### config.mk
export PLATFORM = ihp-sg13g2
export DESIGN_NAME = periph_regs
export DESIGN_NICKNAME = d
export VERILOG_FILES = /design/src/rtl/periph_regs.sv
export SDC_FILE = /design/constraint.sdc
export NUM_CORES = 1
export LEC_CHECK = 0
export ABC_AREA = 1
export ABC_CLOCK_PERIOD_IN_PS = 1070
export BUFFER_PORTS_ARGS = -buffer_cell sg13g2_buf_4
export CAP_MARGIN = 20
export CELL_PAD_IN_SITES_DETAIL_PLACEMENT = 1
export CELL_PAD_IN_SITES_GLOBAL_PLACEMENT = 1
export CORE_ASPECT_RATIO = 0.9
export CORE_UTILIZATION = 31
export DETAILED_ROUTE_END_ITERATION = 6
export PLACE_DENSITY = 0.84
export SLEW_MARGIN = 20
export SYNTH_ARGS = -nofsm -noshare
export SYNTH_HDL_FRONTEND = slang
export SYNTH_SLANG_ARGS = --single-unit
### constraint.sdc
create_clock -name clk -period 1.07 [get_ports clk]
set_clock_uncertainty 0.2 [all_clocks]
set_input_delay 0.214 -clock clk [delete_from_list [all_inputs] [get_ports clk]]
set_output_delay 0.214 -clock clk [all_outputs]
set_load 0.05 [all_outputs]
### src/rtl/periph_regs.sv
`timescale 1ns/1ps
`default_nettype none
// +--------------------------------------------------------------------------+
// | periph_regs : UART / LED / interrupt register block, one-cycle reads.    |
// | Interrupt registers built only when PERIPH_REGS_IRQ_EN is defined. Rev 1.0|
// +--------------------------------------------------------------------------+
module periph_regs #(
  parameter int LED_W  = 4,
  parameter int IRQ_N  = 4,
  parameter int ADDR_W = 16
) (
  input  logic              clk,
  input  logic              rst,
  input  logic [7:0]        uart_status,
  input  logic [7:0]        uart_rcvd_byte,
  output logic [7:0]        uart_send_byte,
  output logic              uart_send_stb,
  output logic [7:0]        uart_cfg,
  output logic [LED_W-1:0]  led,
  input  logic [IRQ_N-1:0]  irq_src,
  output logic              irq,
  input  logic              wr_en,
  input  logic [3:0]        be,
  input  logic [ADDR_W-1:0] wr_addr,
  input  logic [31:0]       wdata,
  input  logic              rd_en,
  input  logic [ADDR_W-1:0] rd_addr,
  output logic [31:0]       rdata,
  output logic              rd_rdy
);

  localparam logic [ADDR_W-1:0] ADDR_UART     = ADDR_W'(32'h00);
  localparam logic [ADDR_W-1:0] ADDR_LED      = ADDR_W'(32'h04);
  localparam logic [ADDR_W-1:0] ADDR_IRQ_STAT = ADDR_W'(32'h08);
  localparam logic [ADDR_W-1:0] ADDR_IRQ_EN   = ADDR_W'(32'h0C);
  localparam logic [7:0]        CFG_RESET     = 8'h06;

  logic              wr_uart, wr_led;
  logic [7:0]        send_q, send_d, cfg_q, cfg_d;
  logic              stb_q, stb_d;
  logic [LED_W-1:0]  led_q, led_d;
  logic [31:0]       bmask, led_full;
  logic [31:0]       rd_val, rdata_q;
  logic              rd_rdy_q;
  logic [IRQ_N-1:0]  stat_rd, en_rd;
  logic              unused_ok;

  assign wr_uart = wr_en && (wr_addr == ADDR_UART);
  assign wr_led  = wr_en && (wr_addr == ADDR_LED);
  assign bmask   = {{8{be[3]}}, {8{be[2]}}, {8{be[1]}}, {8{be[0]}}};

  always_comb begin
    send_d   = send_q;
    cfg_d    = cfg_q;
    stb_d    = 1'b0;
    led_full = 32'(led_q);
    if (wr_uart && be[1]) begin
      send_d = wdata[15:8];
      stb_d  = 1'b1;
    end
    if (wr_uart && be[3]) cfg_d = wdata[31:24];
    if (wr_led) led_full = (led_full & ~bmask) | (wdata & bmask);
    led_d = led_full[LED_W-1:0];
  end

  // Read mux sees pre-write state, so a same-cycle write is not visible.
  always_comb begin
    rd_val = '0;
    case (rd_addr)
      ADDR_UART:     rd_val = {cfg_q, uart_rcvd_byte, send_q, uart_status};
      ADDR_LED:      rd_val = 32'(led_q);
      ADDR_IRQ_STAT: rd_val = 32'(stat_rd);
      ADDR_IRQ_EN:   rd_val = 32'(en_rd);
      default:       rd_val = '0;
    endcase
  end

  always_ff @(posedge clk) begin
    if (rst) begin
      send_q   <= '0;
      cfg_q    <= CFG_RESET;
      stb_q    <= 1'b0;
      led_q    <= '0;
      rdata_q  <= '0;
      rd_rdy_q <= 1'b0;
    end else begin
      send_q   <= send_d;
      cfg_q    <= cfg_d;
      stb_q    <= stb_d;
      led_q    <= led_d;
      rdata_q  <= rd_en ? rd_val : 32'h0;
      rd_rdy_q <= rd_en;
    end
  end

`ifdef PERIPH_REGS_IRQ_EN
  logic [IRQ_N-1:0] hist_q, armed_q, status_q, status_d, en_q, en_d, rise;
  logic             irq_q;

  // armed_q: source has been seen low since reset, so a level held high
  // through reset release cannot fake a rising edge.
  always_comb begin
    rise     = irq_src & ~hist_q & armed_q;
    status_d = status_q | rise;
    en_d     = en_q;
    if (wr_en && (wr_addr == ADDR_IRQ_STAT) && be[0])
      status_d = (status_q & ~wdata[IRQ_N-1:0]) | rise;
    if (wr_en && (wr_addr == ADDR_IRQ_EN) && be[0])
      en_d = wdata[IRQ_N-1:0];
  end

  always_ff @(posedge clk) begin
    if (rst) begin
      hist_q   <= '0;
      armed_q  <= ~irq_src;
      status_q <= '0;
      en_q     <= '0;
      irq_q    <= 1'b0;
    end else begin
      hist_q   <= irq_src;
      armed_q  <= armed_q | ~irq_src;
      status_q <= status_d;
      en_q     <= en_d;
      irq_q    <= |(status_q & en_q);
    end
  end

  assign irq       = irq_q;
  assign stat_rd   = status_q;
  assign en_rd     = en_q;
  assign unused_ok = ^{be, wdata, led_full};
`else
  assign irq       = 1'b0;
  assign stat_rd   = '0;
  assign en_rd     = '0;
  assign unused_ok = ^{be, wdata, led_full, irq_src};
`endif

  assign uart_send_byte = send_q;
  assign uart_send_stb  = stb_q;
  assign uart_cfg       = cfg_q;
  assign led            = led_q;
  assign rdata          = rdata_q;
  assign rd_rdy         = rd_rdy_q;

endmodule
`default_nettype wire

==> results.ini, run 1 <==
[status]
status = finished, violations left
violations = negative setup slack

[sta]
rsz0062_at_grt = true
slew_headroom_pct = 92.6
hold_viol = 0
setup_viol = 1
worstMarginPinSlew_ns = 0.185
drv_slew = 0
fin_crit_sh_pct = 100
fanout_violations = 0
fmax_mhz = 933
tns_ns = -0.00225
fin_crit_ns = 1.07
fin_ws_ns = -0.00225

[clock_network]
htreeDepth = 3
numCtsBuffers = 9
clockRootBuffer = buf_4
clock_latency_ns = 0.24
cts_tree = built
clk_pin_slew_ns = 0.05
clock-sinks = 54
clockBufferDepth = 2

[global_routing]
grt_max_degree = 9
grt_pass1_wl_mm = 18.8
grt_overflow = 0
grt_pass1_vias = 2566
grt_usage_pct = 7.13
antenna_found_initial = 0

[floorplan]
rows = 29
nWellTaps = 0
start_util_pct = 32.4
ios = 147
dieArea_um2 = 24100
chipWidth_um = 162
die_h_um = 149
fp.coreArea_um2 = 13800

[synth]
yosysWarnings = 1
synth.distinct_cells = 20
netlist_area_um2 = 4490
postSynthAreaPerCell_um2 = 16.8
syn_inst = 267
ys_ff_latch = 54
ys_seq_area_share_pct = 59.0

[detailed_routing]
vias_per_cell = 4.56
ant_nets = 0
drt-pass1-iter-count = 4
num_vias = 2319
routed_wl_mm = 12.7
first_iter_violations = 120
detail_route.wl_per_cell_um = 25.0
drc = 0

[worst_setup_path]
critPathCaptureType = flop
max_stage_delay_ns = 0.11
crit_slowest_cell = nor2b_2
worstPathCellList = buf_4 -> nor2_1 -> nand2_2 -> nor2b_2 -> nand2_2 -> buf_1 -> buf_1 -> nor2b_2 -> nand2_1 -> a21oi_2
critPathMaxFanout = 4
cp.arrival_ns = 0.98
worstSetupPathType = input pin to flop
critPathRequiredTime_ns = 0.98
worstSetupStartpointType = input pin

[cells_and_area]
area_growth_pct = 73.5
layout_common_cells = buf_4, dfrbpq_1, tiehi
num-nets-final = 601
antennaDiodeCount = 0
drive_gt1_share_pct = 42.4
final_core_util_pct = 56.2
layout_commonest_cell = buf_4

[place]
hpwl_mm = 10.3
io_buffers = 128
place.gp.congestion = 0.561

[power_and_ir_drop]
ir_worst_vdd_uv = 8470
switching_share_pct = 14.6
clkPwrFrac_pct = 19.5
pwr-share-seq_pct = 71.5
pwr-share-comb_pct = 9.0
p_int_mw = 3.24
leakagePower_nw = 396
p_per_area_nw_per_um2 = 487
power.switching_mw = 0.552
power.total_mw = 3.79

[min_path]
hp-class = input pin to flop

[run]
drv_cap = 0

metal layers:
| layer | GRT usage, % | wire length, um |
|---|---|---|
| Metal2 | 20.0 | 7830 |
| Metal3 | 9.82 | 4850 |
| Metal4 | 0 | 53 |
| Metal5 | 0 | 0 |
final timing paths:
| path | startpoint | end | slack (ns) | cells after the start |
|---|---|---|---|---|
| setup reg to reg | uart_cfg[4] | uart_cfg[4] | 0.34 | 3 |
| hold reg to reg | uart_cfg[2] | rdata[26] | 0.11 | 1 |
| setup / recovery | rd_addr[6] | rdata[2] | -0.002 | 10 |
| hold / removal | be[1] | uart_send_stb | 0.02 | 4 |
area by class of cell:
type	instances	area, um2
Tie cell	55	399
Clock inverter	2	10.9
Inverter	34	216
Timing Repair Buffer	187	2720
Sequential cell	54	2650
Clock buffer	9	131
Multi-Input combinational cell	168	1660
Fill cell	918	6060
cells in the mapped netlist:
cell,n,area [um2]
a21oi_1,4,36.3
and3_1,14,178
buf_1,6,43.5
buf_4,1,14.5
buf_8,2,47.2
dfrbpq_1,54,2650
inv_1,31,169
inv_2,2,14.5
inv_4,1,10.9
nand2_1,52,377
nand2_2,4,43.5
nand3_1,19,172
nor2_1,33,240
nor2_2,6,65.3
nor2b_1,15,136
nor2b_2,2,25.4
nor3_1,8,72.6
nor3_2,11,180
tiehi,1,7.26
tielo,1,7.26
worst max-delay path: cells and delay by family:
family          cells  cell delay, ns
buf+inv             3            0.20
simple gates        6            0.50
compound gates      1            0.08
stage by stage:
step | worst slack [ns] | hold slack [ns] | instance area (um2) | cells
2_1_floorplan | -0.102 | 0.0699 | 4960 | 320
3_3_place_gp | -0.203 | 0.0866 | 7010 | 469
3_5_place_dp | -0.256 | 0.0948 | 7010 | 469
4_1_cts | 0.00212 | -0.00511 | 7520 | 503
5_1_grt | -0.0371 | 0.00840 | 7780 | 509
6_report | -0.00225 | 0.0166 | 7780 | 509
logic make-up (layout without fill, tap and decap cells):
family / count (synthesis) / count (layout) / synth area share (%)
and+or+nand+nor: 164 / 164 / 33.2
AOI/OAI and AO/OA: 4 / 4 / 0.809
buffers and inverters: 43 / 232 / 6.67
DFF: 54 / 54 / 59.0
other: 2 / 55 / 0.324
power by group through the flow:
stage	Clock [mW]	Combinational, mW	Sequential (mW)
after floorplan	0	0.0781	2.75
after global placement	0	0.262	2.75
after detailed placement	0	0.271	2.75
after CTS	0.767	0.325	2.71
after global routing	0.828	0.369	2.70
final	0.740	0.342	2.71
flip-flops by register name (all words and copies together), names as in the netlist:
| signal | count |
|---|---|
| rdata | 32 |
| uart_cfg | 8 |
| rd_rdy | 1 |
| led | 4 |
| uart_send_stb | 1 |
| uart_send_byte | 8 |
timing repair:
action / CTS / global route
hold endpoints to repair: 22 / 0
setup endpoints to repair: 1 / 38
setup buffers: 1 / 8
resized for setup: 0 / 28
hold buffers: 22 / 0
pin swaps: 0 / 14
Note: power is estimated with default switching activity, not from simulation.
==> run 2: changes to the inputs <==
--- a/config.mk
+++ b/config.mk
@@ -12,9 +12,10 @@
 export CELL_PAD_IN_SITES_DETAIL_PLACEMENT = 1
 export CELL_PAD_IN_SITES_GLOBAL_PLACEMENT = 1
 export CORE_ASPECT_RATIO = 0.9
-export CORE_UTILIZATION = 31
+export CORE_UTILIZATION = 32
+export CTS_BUF_LIST = sg13g2_buf_2
 export DETAILED_ROUTE_END_ITERATION = 6
-export PLACE_DENSITY = 0.84
+export PLACE_DENSITY = 0.86
 export SLEW_MARGIN = 20
 export SYNTH_ARGS = -nofsm -noshare
 export SYNTH_HDL_FRONTEND = slang
==> run 2 against run 1 <==
Net effect:
- the flow still finishes with violations (negative setup slack)
- total power is 3.3% lower
- combinational power up 11%
- first-iteration DRC count grew 7.5%
- critical endpoint is now rdata[8]
- largest power group unchanged
- highest routed layer is now Metal5
==> results.ini, run 2 (synthesis results as in run 1) <==
[power_and_ir_drop]
pwr-share-comb_pct = 10.4  ; +1.4 points
clkPwrFrac_pct = 16.2  ; -3.3 points
p_int_mw = 3.10  ; -4.1%
power.switching_mw = 0.560  ; +1.5%
ir_worst_vdd_uv = 7410  ; -12%
switching_share_pct = 15.3  ; +0.72 points
leakagePower_nw = 364  ; -8.0%
pwr-share-seq_pct = 73.4  ; +1.9 points
p_per_area_nw_per_um2 = 443  ; -9.1%

[sta]
fmax_mhz = 918  ; -1.5%
whs_ns = 0.0175  ; +0.000881 ns
worstMarginPinSlew_ns = 0.230  ; +0.0448 ns
slew_headroom_pct = 90.8  ; -1.8 points
fin_crit_sh_pct = 102  ; +1.6 points
setup_viol = 1  ; unchanged
rsz0062_at_grt = true
fin_crit_ns = 1.09  ; +0.0167 ns
fanout_violations = 0  ; unchanged
hold_viol = 0  ; unchanged
drv_slew = 0  ; unchanged
tns_ns = -0.0189  ; -0.0167 ns
fin_ws_ns = -0.0189  ; -0.0167 ns

[global_routing]
grt_max_degree = 9  ; unchanged
grt_usage_pct = 7.66  ; +0.53 points
grt_pass1_vias = 2650  ; +3.3%
antenna_found_initial = 0  ; unchanged
grt_pass1_wl_mm = 19.7  ; +4.5%
grt_overflow = 0  ; unchanged

[floorplan]
rows = 29  ; unchanged
nWellTaps = 0  ; unchanged
ios = 147  ; unchanged
fp.coreArea_um2 = 13600  ; -1.5%
start_util_pct = 32.9  ; +0.50 points
die_h_um = 147  ; -1.2%
dieArea_um2 = 23500  ; -2.4%
chipWidth_um = 160  ; -1.2%

[place]
io_buffers = 128  ; unchanged
dp.cells = 466  ; -0.64%
dpl-instance-area_um2 = 7020  ; about the same
place.gp.congestion = 0.553  ; -1.5%
hpwl_mm = 10.1  ; -2.5%

[cells_and_area]
drive_gt1_share_pct = 43.2  ; +0.77 points
final_core_util_pct = 60.7  ; +4.5 points
area_growth_pct = 84.4
num-nets-final = 622  ; +3.5%
instances_no_fill = 530  ; +4.1%
antennaDiodeCount = 0  ; unchanged
layout_common_cells = buf_4, tiehi, nand2_1
layout_commonest_cell = buf_4
final_design_area_no_fill_um2 = 8270  ; +6.3%
largest_reg_flops = 32  ; unchanged

[detailed_routing]
vias_per_cell = 4.61  ; +1.3%
num_vias = 2445  ; +5.4%
detail_route.wl_per_cell_um = 26.2  ; +4.7%
routed_wl_mm = 13.9  ; +9.0%
metal4WireLength_um = 152  ; +190%
first_iter_violations = 129  ; +7.5%
metal3_length_mm = 4.96  ; +2.2%
dr.max_layer_used = Metal5
ant_nets = 0  ; unchanged
drt-pass1-iter-count = 4  ; unchanged
wl_metal2_mm = 8.75  ; +12%
drc = 0  ; unchanged

[worst_setup_path]
critPathRequiredTime_ns = 1.00  ; +0.02 ns
worstSetupStartpointType = input pin
cp.arrival_ns = 1.02  ; +0.04 ns
critPathCaptureType = flop
worstSetupPathType = input pin to flop
crit_path_start = rst
timing.rr.start = uart_send_byte[6]
critPathMaxFanout = 4  ; unchanged
regToRegSetupSlack_ns = 0.02  ; -0.32 ns

[clock_network]
htreeDepth = 3  ; unchanged
clock-sinks = 54  ; unchanged
clockRootBuffer = buf_2
cts_tree = built
clk_pin_slew_ns = 0.09  ; +0.04 ns
clockBufferDepth = 2  ; unchanged
numCtsBuffers = 9  ; unchanged
clock_latency_ns = 0.27  ; +0.03 ns

[min_path]
min_from = wdata[14]
hp-class = input pin to flop

[status]
violations = negative setup slack
status = finished, violations left

[run]
drv_cap = 0  ; unchanged

run 2: cell count changes in the layout (fill, tap and decap cells not counted), moves of 3 or more:
cell | before | now
nor2_2 | 22 | 19
buf_1 | 19 | 24
dfrbpq_2 | 0 | 26
nand2_2 | 15 | 9
buf_4 | 137 | 95
nand2_1 | 41 | 47
nor2_1 | 17 | 20
dfrbpq_1 | 54 | 28
dlygate4sd3_1 | 22 | 39
buf_8 | 9 | 43
buf_2 | 7 | 16
run 2: final cells by class:
cell class | count | area [um2]
clock buffer | 9 | 81.6
clock inverter | 2 | 10.9
fill | 883 | 5360
inverter | 34 | 209
multi-input combinational | 168 | 1610
sequential | 54 | 2690
tie | 55 | 399
timing repair buffer | 208 | 3270
run 2: what timing repair did:
item	in CTS	in global routing
hold buffers	34	5
endpoints found under the setup margin	1	45
pin swaps	1	5
setup buffers	3	11
resized for setup	0	72
hold endpoints to repair	33	6
run 2: path summary, 6_finish.rpt:
check | end | cells after the start
min reg2reg | rdata[26] | 1
max reg2reg | uart_send_byte[6] | 8
max | rdata[8] | 6
min | uart_send_byte[6] | 5
run 2: metal layers:
layer | vias to the layer above | global-route usage, %
Metal2 | 1079 | 21.9
Metal5 | - | 0
Metal3 | 24 | 10.2
Metal4 | 3 | 0.0981
Metal1 | 1339 | -
run 2: power by group through the flow:
stage          Combinational (mW)  Sequential [mW]  Clock (mW)
2_1_floorplan              0.0781             2.75           0
3_3_place_gp                0.267             2.75           0
3_5_place_dp                0.277             2.75           0
4_1_cts                     0.357             2.68       0.610
5_1_grt                     0.410             2.68       0.693
6_report                    0.379             2.69       0.595
run 2: stage by stage:
stage / worst slack [ns] / power (mW)
finish: -0.0189 / 3.66
global route: -0.0267 / 3.78
CTS: 0.00302 / 3.65
detailed placement: -0.304 / 3.03
global placement: -0.224 / 3.01
floorplan: -0.102 / 2.83
run 2: worst max-delay path, stage by stage:
cell and delay, ns:
buf_4 0.06, inv_2 0.03, nand2_1 0.07, buf_4 0.10, dlygate4sd3_1 0.40, nor3_1 0.14
